## config.mk

```make
export PLATFORM = ihp-sg13g2
export DESIGN_NAME = seg7_countdown_display_flat
export DESIGN_NICKNAME = d
export VERILOG_FILES = /design/src/rtl/seg7_countdown_display_if.sv /design/src/rtl/seg7_countdown_display.sv /design/src/flat_wrapper.sv
export SDC_FILE = /design/constraint.sdc
export NUM_CORES = 1
export LEC_CHECK = 0
export BUFFER_PORTS_ARGS = -buffer_cell sg13g2_buf_2
export CORE_ASPECT_RATIO = 2
export CORE_MARGIN = 22
export CORE_UTILIZATION = 55
export CTS_BUF_LIST = sg13g2_buf_4 sg13g2_buf_8
export CTS_CLUSTER_DIAMETER = 150
export DETAILED_ROUTE_END_ITERATION = 12
export PLACE_DENSITY = 0.79
export SETUP_SLACK_MARGIN = 0.2
export SYNTH_ARGS = -nofsm -noshare
export SYNTH_HDL_FRONTEND = slang
export SYNTH_SLANG_ARGS = --single-unit
```

## constraint.sdc

```tcl
create_clock -name clk -period 1.1 [get_ports clk]
set_input_delay 0.165 -clock clk [delete_from_list [all_inputs] [get_ports clk]]
set_output_delay 0.165 -clock clk [all_outputs]
set_load 0.01 [all_outputs]
```

## src/rtl/seg7_countdown_display_if.sv

```systemverilog
// Display-stage bundle: countdown value load strobe in, multiplexed 7-segment drive out.
// Master loads values and watches the display; slave is the display engine.
interface seg7_countdown_display_if #(
    parameter int TIMER_WIDTH = 4
);
    logic [TIMER_WIDTH-1:0] value;
    logic                   value_valid;
    logic [6:0]             seg;
    logic [1:0]             an;
    logic                   busy;

    modport master (
        output value,
        output value_valid,
        input  seg,
        input  an,
        input  busy
    );

    modport slave (
        input  value,
        input  value_valid,
        output seg,
        output an,
        output busy
    );
endinterface

```

## src/rtl/seg7_countdown_display.sv

```systemverilog
// Binary countdown -> 2-digit BCD (sequential double-dabble) -> muxed active-low 7-segment drive.
// Define SEG_LEADING_ZERO_BLANK_EN to blank the tens digit when it is zero.
module seg7_countdown_display #(
    parameter int TIMER_WIDTH = 4,
    parameter int REFRESH_DIV = 50000
) (
    input  logic                    clk,
    input  logic                    rstn,
    seg7_countdown_display_if.slave bus
);

    localparam int CNT_W = (REFRESH_DIV > 2) ? $clog2(REFRESH_DIV) : 1;
    localparam logic [CNT_W-1:0] CNT_MAX = CNT_W'(REFRESH_DIV - 1);

    typedef enum logic [1:0] {
        IDLE  = 2'd0,
        SHIFT = 2'd1,
        LOAD  = 2'd2
    } state_t;

    state_t      state_q, state_d;
    logic [14:0] dd_q, dd_d;            // {tens, ones, binary}
    logic [2:0]  iter_q, iter_d;
    logic [6:0]  pend_q, pend_d;
    logic        pend_vld_q, pend_vld_d;
    logic [3:0]  tens_q, tens_d;
    logic [3:0]  ones_q, ones_d;

    logic [CNT_W-1:0] refresh_cnt_q, refresh_cnt_d;
    logic             sel_q, sel_d;
    logic [6:0]       seg_q, seg_d;
    logic [1:0]       an_q, an_d;

    logic [6:0]  value_ext;
    logic [6:0]  value_sat;
    logic [14:0] dd_adj;
    logic        start;
    logic [6:0]  start_val;
    logic [6:0]  ones_pat;
    logic [6:0]  tens_pat;

    function automatic logic [6:0] seg7_encode(input logic [3:0] digit);
        logic [6:0] pat;
        case (digit)
            4'd0:    pat = 7'b1000000;
            4'd1:    pat = 7'b1111001;
            4'd2:    pat = 7'b0100100;
            4'd3:    pat = 7'b0110000;
            4'd4:    pat = 7'b0011001;
            4'd5:    pat = 7'b0010010;
            4'd6:    pat = 7'b0000010;
            4'd7:    pat = 7'b1111000;
            4'd8:    pat = 7'b0000000;
            4'd9:    pat = 7'b0010000;
            default: pat = 7'b1111111;
        endcase
        return pat;
    endfunction

    assign value_ext = 7'(bus.value);
    assign value_sat = (value_ext > 7'd99) ? 7'd99 : value_ext;

    // Add-3 correction on each BCD nibble before the shift.
    assign dd_adj[6:0] = dd_q[6:0];
    for (genvar gi = 0; gi < 2; gi++) begin : g_adj
        logic [3:0] nib;
        assign nib = dd_q[7 + 4*gi +: 4];
        assign dd_adj[7 + 4*gi +: 4] = (nib >= 4'd5) ? nib + 4'd3 : nib;
    end

    always_comb begin
        state_d    = state_q;
        dd_d       = dd_q;
        iter_d     = iter_q;
        pend_d     = pend_q;
        pend_vld_d = pend_vld_q;
        tens_d     = tens_q;
        ones_d     = ones_q;
        start      = 1'b0;
        start_val  = value_sat;

        case (state_q)
            IDLE: begin
                if (bus.value_valid) start = 1'b1;
            end
            SHIFT: begin
                dd_d   = 15'({dd_adj, 1'b0});
                iter_d = iter_q + 3'd1;
                if (iter_q == 3'd6) state_d = LOAD;
                if (bus.value_valid) begin
                    pend_d     = value_sat;
                    pend_vld_d = 1'b1;
                end
            end
            LOAD: begin
                tens_d  = dd_q[14:11];
                ones_d  = dd_q[10:7];
                state_d = IDLE;
                // A strobe on this edge is newer than anything pending.
                if (bus.value_valid) begin
                    start = 1'b1;
                end else if (pend_vld_q) begin
                    start     = 1'b1;
                    start_val = pend_q;
                end
            end
            default: state_d = IDLE;
        endcase

        if (start) begin
            state_d    = SHIFT;
            dd_d       = {8'd0, start_val};
            iter_d     = 3'd0;
            pend_vld_d = 1'b0;
        end
    end

    always_ff @(posedge clk or negedge rstn) begin
        if (!rstn) begin
            state_q    <= IDLE;
            dd_q       <= '0;
            iter_q     <= '0;
            pend_q     <= '0;
            pend_vld_q <= 1'b0;
            tens_q     <= '0;
            ones_q     <= '0;
        end else begin
            state_q    <= state_d;
            dd_q       <= dd_d;
            iter_q     <= iter_d;
            pend_q     <= pend_d;
            pend_vld_q <= pend_vld_d;
            tens_q     <= tens_d;
            ones_q     <= ones_d;
        end
    end

    assign ones_pat = seg7_encode(ones_q);
`ifdef SEG_LEADING_ZERO_BLANK_EN
    assign tens_pat = (tens_q == 4'd0) ? 7'b1111111 : seg7_encode(tens_q);
`else
    assign tens_pat = seg7_encode(tens_q);
`endif

    always_comb begin
        refresh_cnt_d = refresh_cnt_q + 1'b1;
        sel_d         = sel_q;
        if (refresh_cnt_q == CNT_MAX) begin
            refresh_cnt_d = '0;
            sel_d         = ~sel_q;
        end
        seg_d = sel_q ? tens_pat : ones_pat;
        an_d  = sel_q ? 2'b01 : 2'b10;
    end

    always_ff @(posedge clk or negedge rstn) begin
        if (!rstn) begin
            refresh_cnt_q <= '0;
            sel_q         <= 1'b0;
            seg_q         <= 7'b1111111;
            an_q          <= 2'b11;
        end else begin
            refresh_cnt_q <= refresh_cnt_d;
            sel_q         <= sel_d;
            seg_q         <= seg_d;
            an_q          <= an_d;
        end
    end

    assign bus.seg  = seg_q;
    assign bus.an   = an_q;
    assign bus.busy = (state_q != IDLE);

endmodule

```

## src/flat_wrapper.sv

```systemverilog
// flat-port wrapper written by rule: the top's interface ports become plain ports
module seg7_countdown_display_flat 
#(
    parameter int TIMER_WIDTH = 4,
    parameter int REFRESH_DIV = 50000
)
  (clk, rstn, bus_value, bus_value_valid, bus_seg, bus_an, bus_busy);
  seg7_countdown_display_if #(.TIMER_WIDTH(TIMER_WIDTH)) bus_i ();
  input  logic clk;
  input  logic rstn;
  input wire logic [$bits(bus_i.value)-1:0] bus_value;
  input wire logic [$bits(bus_i.value_valid)-1:0] bus_value_valid;
  output wire logic [$bits(bus_i.seg)-1:0] bus_seg;
  output wire logic [$bits(bus_i.an)-1:0] bus_an;
  output wire logic [$bits(bus_i.busy)-1:0] bus_busy;
  assign bus_i.value = bus_value;
  assign bus_i.value_valid = bus_value_valid;
  assign bus_seg = bus_i.seg;
  assign bus_an = bus_i.an;
  assign bus_busy = bus_i.busy;
  seg7_countdown_display #(.TIMER_WIDTH(TIMER_WIDTH), .REFRESH_DIV(REFRESH_DIV)) u_core (.clk(clk), .rstn(rstn), .bus(bus_i));
endmodule
```

==> flow_summary.json, run 1 <==
{
  "firstDrtPassIters": 4,
  "synth_compound_area_share_pct": 11.5,
  "synth.area.top_cells": "dfrbpq_1 (55%), o21ai_1 (6.9%), mux2_1 (4.8%), nor2_1 (3.7%), xnor2_1 (3.6%)",
  "period_minus_slack_ns": 0.980,
  "rr_startpoint": "u_core.state_q[1]",
  "synthesis.nets": 310,
  "timing.rr.end": "u_core.dd_q[1]",
  "antenna_cells": 0,
  "yosysUniqueCellTypes": 28,
  "syn2layout_area_growth_pct": 24.4,
  "seqCellArea_mm2": 0.00291,
  "tritoncts": "done",
  "worst_path_largest_cell_delay_ns": 0.20,
  "fillers": 431,
  "port_buffers": 16,
  "syn_area_per_cell_um2": 17.4,
  "yosys_warnings": 1,
  "globalplace.congestion": 0.483,
  "grt_pass1_wl_mm": 14.3,
  "antenna_left": 0,
  "final_hold_viol_count": 0,
  "num_io_pins": 17,
  "synth_top_area_cell": "dfrbpq_1",
  "crit_end": "u_core.dd_q[1]",
  "yosysSeqAreaShare_pct": 54.9,
  "totalWireLength_mm": 8.95,
  "drive_above_1_share_pct": 22.8,
  "r2r_setup_slack_ns": 0.12,
  "root_buffer": "buf_4",
  "final_max_slew_viol_count": 0,
  "die_area_mm2": 0.0206,
  "crit_chain": "buf_8, buf_8, and2_2, a221oi_1, a21oi_1, o21ai_1",
  "slew_headroom_pct": 91.2,
  "synth_cells": 303,
  "crit_fanout": 4,
  "max_freq_mhz": 1020,
  "clockBufferDepth": 2,
  "cp-startpoint": "u_core.state_q[1]",
  "cp.arrival_ns": 1.18,
  "drc_errors": 0,
  "htreeDepth": 4,
  "final_nets": 394,
  "leakagePower_nw": 218,
  "setup.worst_path.end_class": "flip-flop",
  "hp-class": "input pin to flip-flop",
  "status": "finished with violations",
  "start_kind": "flip-flop",
  "ys_seq_elements": 59,
  "die_h_um": 182,
  "cap_violations": 0,
  "numCtsBuffers": 17,
  "wire_per_inst_um": 22.4,
  "total_power_mw": 7.53,
  "multiInputGateArea_mm2": 0.00220,
  "drv_fanout": 1,
  "finClkSkew_ns": 0.00632,
  "synth-simple-area-share_pct": 17.8,
  "synth_xor_area_share_pct": 6.07,
  "dp_hpwl_mm": 6.03,
  "routed_via_density": 6.08,
  "synth_comb_area_leader": "simple AND/OR/NAND/NOR gates",
  "r2r_cells": 6,
  "critical_path_class": "flip-flop to flip-flop",
  "rsz0062_at_grt": "yes",
  "drtIter0Drc": 192,
  "p_per_area_mw_per_mm2": 1150,
  "cp_slowest_cell": "dfrbpq_2",
  "core_mm2": 0.00934,
  "synth_top_area_share_pct": 54.9,
  "dieWidth_um": 113,
  "antenna_found_initial": 0,
  "synth_area_mm2": 0.00526,
  "post-route-period-util_pct": 89.1,
  "gr-total-overflow": 0,
  "worstMarginPinSlew_ns": 0.221,
  "hold_buffers": 0,
  "clock_latency_ns": 0.33,
  "critical_path.most_common_cell": "buf_8",
  "fin_setup_tns_ns": 0,
  "setup_viol_count_final": 0,
  "cts_sinks": 59,
  "vdd_drop_max_mv": 21.9,
  "dpl-instance-area_mm2": 0.00557,
  "rows": 36,
  "holdPathStages": 3,
  "grt_max_degree": 17,
  "final_area_mm2": 0.00655,
  "grt_usage_pct": 6.43,
  "violations": "fanout limit",
  "synth.area.mux_share_pct": 4.83,
  "crit_required_ns": 1.30,
  "start_util_pct": 56.3,
  "tapCellCount": 0,
  "grt_pass1_vias": 2345,
  "vias": 2433,
  "clk_pin_slew_ns": 0.03
}
[placed cells by master (no fill, tap or decap), types with 6 or more instances in the layout]
cell and n:
dfrbpq_1 47, o21ai_1 40, buf_1 39, inv_1 38
buf_8 28, buf_2 28, nor2_1 23, nand2_1 19
nand3_1 14, xnor2_1 13, mux2_1 13, dfrbpq_2 12
a21oi_1 11, xor2_1 9, nor2b_1 6, a22oi_1 6
nor3_1 6
[power by group]
group          total, mW  switching (mW)  internal, mW
registers           3.99           0.337          3.65
clock network       1.78           0.644          1.13
logic               1.76           0.837         0.923
total               7.53            1.82          5.71
[cells by family (layout without fill, tap and decap cells)]
group	after synthesis	in the layout
and+or+nand+nor	107	107
AOI/OAI and AO/OA	63	63
DFF	59	59
buffers and inverters	38	135
xor gates and xnor gates	22	22
muxes	14	14
[metal layers]
metal / routed length (um) / up-vias / global-route usage [%]
Metal1: - / 1266 / -
Metal2: 5080 / 1066 / 19.0
Metal5: 28 / - / 0
Metal3: 3040 / 97 / 7.69
Metal4: 793 / 4 / 0.462
[Yosys cell counts]
cell type	number
a221oi_1	2
a21o_1	3
nand3_1	14
nor2_1	27
buf_8	1
mux2_1	14
and3_1	1
a21oi_1	12
nand3b_1	2
and4_2	1
nor3_1	7
dfrbpq_1	59
nor2b_2	2
buf_2	3
o21ai_1	40
xnor2_1	13
nand4_1	4
or2_1	3
a22oi_1	6
xor2_1	9
inv_1	23
nor2b_1	7
and2_1	6
buf_1	11
nand2b_1	4
nand2_1	22
and4_1	3
nor4_1	4
[final cells by class]
| cell class | instances | share of cell area [%] |
|---|---|---|
| flip-flops and latches | 59 | 44.5 |
| clock inverters | 15 | 1.25 |
| inverters | 23 | 1.91 |
| multi-input cells | 206 | 33.6 |
| clock buffers | 17 | 5.99 |
| repair buffers | 80 | 12.7 |
[what timing repair did]
item / in CTS / in global routing
hold endpoints to repair: 0 / 0
gates cloned: 0 / 0
endpoints found under the setup margin: 33 / 42
pin swaps: 10 / 20
resized for setup: 17 / 32
setup buffers: 24 / 8
[worst min path at each step]
stage	from	end	slack [ns]
floorplan	u_core.sel_q	u_core.bus.an[1]	0.20
global placement	u_core.refresh_cnt_q[0]	u_core.refresh_cnt_q[0]	0.27
global route	bus_value[1]	u_core.pend_q[1]	0.007
detailed placement	u_core.refresh_cnt_q[0]	u_core.refresh_cnt_q[0]	0.28
CTS	bus_value[1]	u_core.pend_q[1]	0.01
finish	bus_value[1]	u_core.pend_q[1]	0.03
[stage by stage]
stage          worst slack [ns]  std cells  hold slack, ns  utilization, %
6_report                  0.120        400          0.0325            70.1
5_1_grt                  0.0662        400         0.00719            70.1
3_5_place_dp             0.0818        336           0.276            59.6
4_1_cts                   0.120        392          0.0147            67.7
3_3_place_gp              0.101        335           0.269            59.6
2_1_floorplan             0.140        303           0.201               -
[registers in the layout, summed over array words and instances, names as in the netlist]
register,flops
u_core.ones_q,4
u_core.bus.seg,7
u_core.bus.an,2
u_core.dd_q,15
u_core.pend_q,4
u_core.refresh_cnt_q,16
u_core.pend_vld_q,1
u_core.state_q,2
u_core.tens_q,4
u_core.sel_q,1
u_core.iter_q,3
[worst max-delay path: cells and delay by family (launching register included)]
kind,cells,cell delay (ns)
buf+inv,2,0.16
flops,1,0.20
simple gates,1,0.09
compound gates,3,0.40
(Power assumes the default switching activity.)
==> run 2: changes to the inputs <==
--- a/config.mk
+++ b/config.mk
@@ -5,6 +5,7 @@
 export SDC_FILE = /design/constraint.sdc
 export NUM_CORES = 1
 export LEC_CHECK = 0
+export ABC_AREA = 1
 export BUFFER_PORTS_ARGS = -buffer_cell sg13g2_buf_2
 export CORE_ASPECT_RATIO = 2
 export CORE_MARGIN = 22
==> run 2 against run 1 <==
Net effect:
- the flow finishes with violations (fanout limit, setup timing)
- clock-buffer cell count is the same
- cell area shrank 3.2%
- clock power barely moved
- sequential power is 3% higher
- register-to-register slack lost 0.23 ns
- non-clock buffer count is 5 lower
- total power increased by 3.4%
- routed wire length decreased by 3.1%
- clock skew decreased by 0.0018 ns
- final cell count increased by 3.8%
- area after synthesis shrank 6.0%
==> flow_summary.json, run 2 <==
{
  "status": "finished with violations",
  "violations": "fanout limit, setup timing",
  "antenna_cells": 0,
  "tapCellCount": 0,
  "cts_sinks": 59,
  "dieWidth_um": 111,
  "dp.cells": 358,
  "grt_pass1_vias": 2135,
  "r2r_cells": 9,
  "drtIter0Drc": 159,
  "port_buffers": 16,
  "globalplace.congestion": 0.505,
  "synth_ff_type": "dfrbpq_1",
  "drv_fanout": 1,
  "worstMarginPinSlew_ns": 0.204,
  "grt_pass1_wl_mm": 13.0,
  "setup.worst_path.end_class": "flip-flop",
  "dp_hpwl_mm": 5.68,
  "drc_errors": 0,
  "worstHoldEndpoint": "u_core.pend_q[1]",
  "gr-total-overflow": 0,
  "vias": 2398,
  "crit_required_ns": 1.31,
  "synth-simple-area-share_pct": 20.0,
  "metal4_usage_pct": 0,
  "vdd_drop_max_mv": 16.4,
  "synth.area.mux_share_pct": 0,
  "post-route-period-util_pct": 110,
  "start_kind": "flip-flop",
  "dpl-instance-area_mm2": 0.00536,
  "layout_commonest_cell": "inv_1",
  "final_nets": 409,
  "clockBufferDepth": 2,
  "die_area_mm2": 0.0198,
  "root_buffer": "buf_4",
  "ys_top_cells_by_count": "inv_1 (61), dfrbpq_1 (59), o21ai_1 (40)",
  "grt_usage_pct": 6.17,
  "setup_ws_ns": -0.113,
  "fin_hold_ws_ns": 0.0266,
  "drive_above_1_share_pct": 26.5,
  "fin_util_pct": 71.8,
  "synth_top_area_share_pct": 58.5,
  "yosysUniqueCellTypes": 25,
  "fin_setup_tns_ns": -0.305,
  "antenna_left": 0,
  "holdPathStages": 3,
  "crit_fanout": 3,
  "grt_max_degree": 17,
  "grt_use_metal3_pct": 7.23,
  "start_util_pct": 56.0,
  "cp.arrival_ns": 1.42,
  "min-delay-start": "bus_value[1]",
  "period_minus_slack_ns": 1.21,
  "largest_register_ff_count": 16,
  "largest_register": "u_core.refresh_cnt_q",
  "synth_area_mm2": 0.00494,
  "antenna_found_initial": 0,
  "fin_cells": 415,
  "rr_startpoint": "u_core.refresh_cnt_q[0]",
  "final_area_mm2": 0.00634,
  "htreeDepth": 4,
  "hp-class": "input pin to flip-flop",
  "core_mm2": 0.00883,
  "numCtsBuffers": 17,
  "timing.rr.end": "u_core.refresh_cnt_q[15]",
  "cap_violations": 0,
  "leakagePower_nw": 205,
  "synth.area.top_cells": "dfrbpq_1 (58%), o21ai_1 (7.3%), inv_1 (6.7%), nand2_1 (5.6%), nor2_1 (4.1%)",
  "dp_slack_ns": -0.0581,
  "routed_via_density": 5.78,
  "total_power_mw": 7.78,
  "grt.busiest_layer": "Metal2",
  "finClkSkew_ns": 0.00453,
  "rsz0062_at_grt": "yes",
  "fillers": 375,
  "hold_buffers": 0,
  "firstDrtPassIters": 4,
  "clk_pin_slew_ns": 0.03,
  "final_max_slew_viol_count": 0,
  "p_per_area_mw_per_mm2": 1230,
  "tritoncts": "done",
  "syn2layout_area_growth_pct": 28.2,
  "clock_latency_ns": 0.33,
  "yosysMostFrequentCell": "inv_1",
  "yosysSeqAreaShare_pct": 58.5,
  "setup_viol_count_final": 3,
  "die_h_um": 178,
  "ys_seq_elements": 59,
  "slew_headroom_pct": 91.9,
  "synth_top_area_cell": "dfrbpq_1",
  "yosys_warnings": 1,
  "num_io_pins": 17,
  "wire_per_inst_um": 20.9,
  "metal2_usage_pct": 19.1,
  "synth_xor_area_share_pct": 2.06,
  "syn_area_per_cell_um2": 15.9,
  "critical_path_class": "flip-flop to flip-flop",
  "synth_cells": 311,
  "synth_compound_area_share_pct": 12.2,
  "final_hold_viol_count": 0,
  "rows": 35,
  "synth_comb_area_leader": "simple AND/OR/NAND/NOR gates",
  "max_freq_mhz": 824,
  "r2r_setup_slack_ns": -0.11,
  "mostFrequentLayoutCells": "inv_1 (64), dfrbpq_1 (52), o21ai_1 (40)",
  "totalWireLength_mm": 8.67,
  "synthesis.nets": 318
}
run 2: cell types whose count changed in the layout (fill, tap and decap cells not counted), sizes merged, moves of 4 or more:
cell and change:
buf -5, and2 -4, mux2 -14, inv +39
nand2 +18, xnor2 -7, a21oi +5, nor3 +8
and4 -4, xor2 -8
run 2: layout make-up:
class | count | area (um^2) | area share (%)
flip-flops and latches | 59 | 2900 | 45.8
multi-input cells | 187 | 1820 | 28.7
clock buffers | 17 | 392 | 6.18
repair buffers | 75 | 769 | 12.1
clock inverters | 15 | 81.6 | 1.29
inverters | 62 | 376 | 5.92
run 2: where the power goes:
part / internal (mW) / total [mW] / switching [mW]
logic: 0.826 / 1.91 / 1.08
registers: 3.83 / 4.09 / 0.266
clock network: 1.13 / 1.78 / 0.644
run 2: how the worst max path moves through the flow:
| stage | slack [ns] | from | to |
|---|---|---|---|
| after global placement | -0.01 | u_core.refresh_cnt_q[0] | u_core.refresh_cnt_q[14] |
| after detailed placement | -0.06 | u_core.refresh_cnt_q[0] | u_core.refresh_cnt_q[14] |
| after floorplan | -0.32 | u_core.refresh_cnt_q[0] | u_core.refresh_cnt_q[15] |
| after CTS | -0.07 | u_core.refresh_cnt_q[0] | u_core.refresh_cnt_q[14] |
| final | -0.11 | u_core.refresh_cnt_q[0] | u_core.refresh_cnt_q[15] |
| after global routing | -0.25 | u_core.refresh_cnt_q[0] | u_core.refresh_cnt_q[15] |
run 2: worst max-delay path: stages (launching register included):
cell and delay [ns]:
dfrbpq_2 0.19, nand2_2 0.06, nor3_2 0.08, nand4_1 0.16, nor3_2 0.11, nand3_1 0.15, nor3_2 0.14, nand2_2 0.08
nand2b_2 0.03, nor2b_2 0.09
run 2: logic make-up (layout without fill, tap and decap cells):
group                     Yosys count  in the layout
xor gates and xnor gates            7              7
DFF                                59             59
AOI/OAI and AO/OA                  64             64
buffers and inverters              65            169
and+or+nand+nor                   116            116
run 2: metal layers:
| metal | vias to the layer above | routed length, um |
|---|---|---|
| Metal4 | 6 | 571 |
| Metal2 | 1041 | 5360 |
| Metal3 | 93 | 2710 |
| Metal5 | - | 23 |
| Metal1 | 1258 | - |
run 2: timing repair:
| item | 4_1_cts | 5_1_grt |
|---|---|---|
| setup buffers | 7 | 18 |
| gates cloned | 0 | 0 |
| gates resized for setup | 12 | 57 |
| pin swaps | 3 | 15 |
| endpoints found under the setup margin | 28 | 39 |
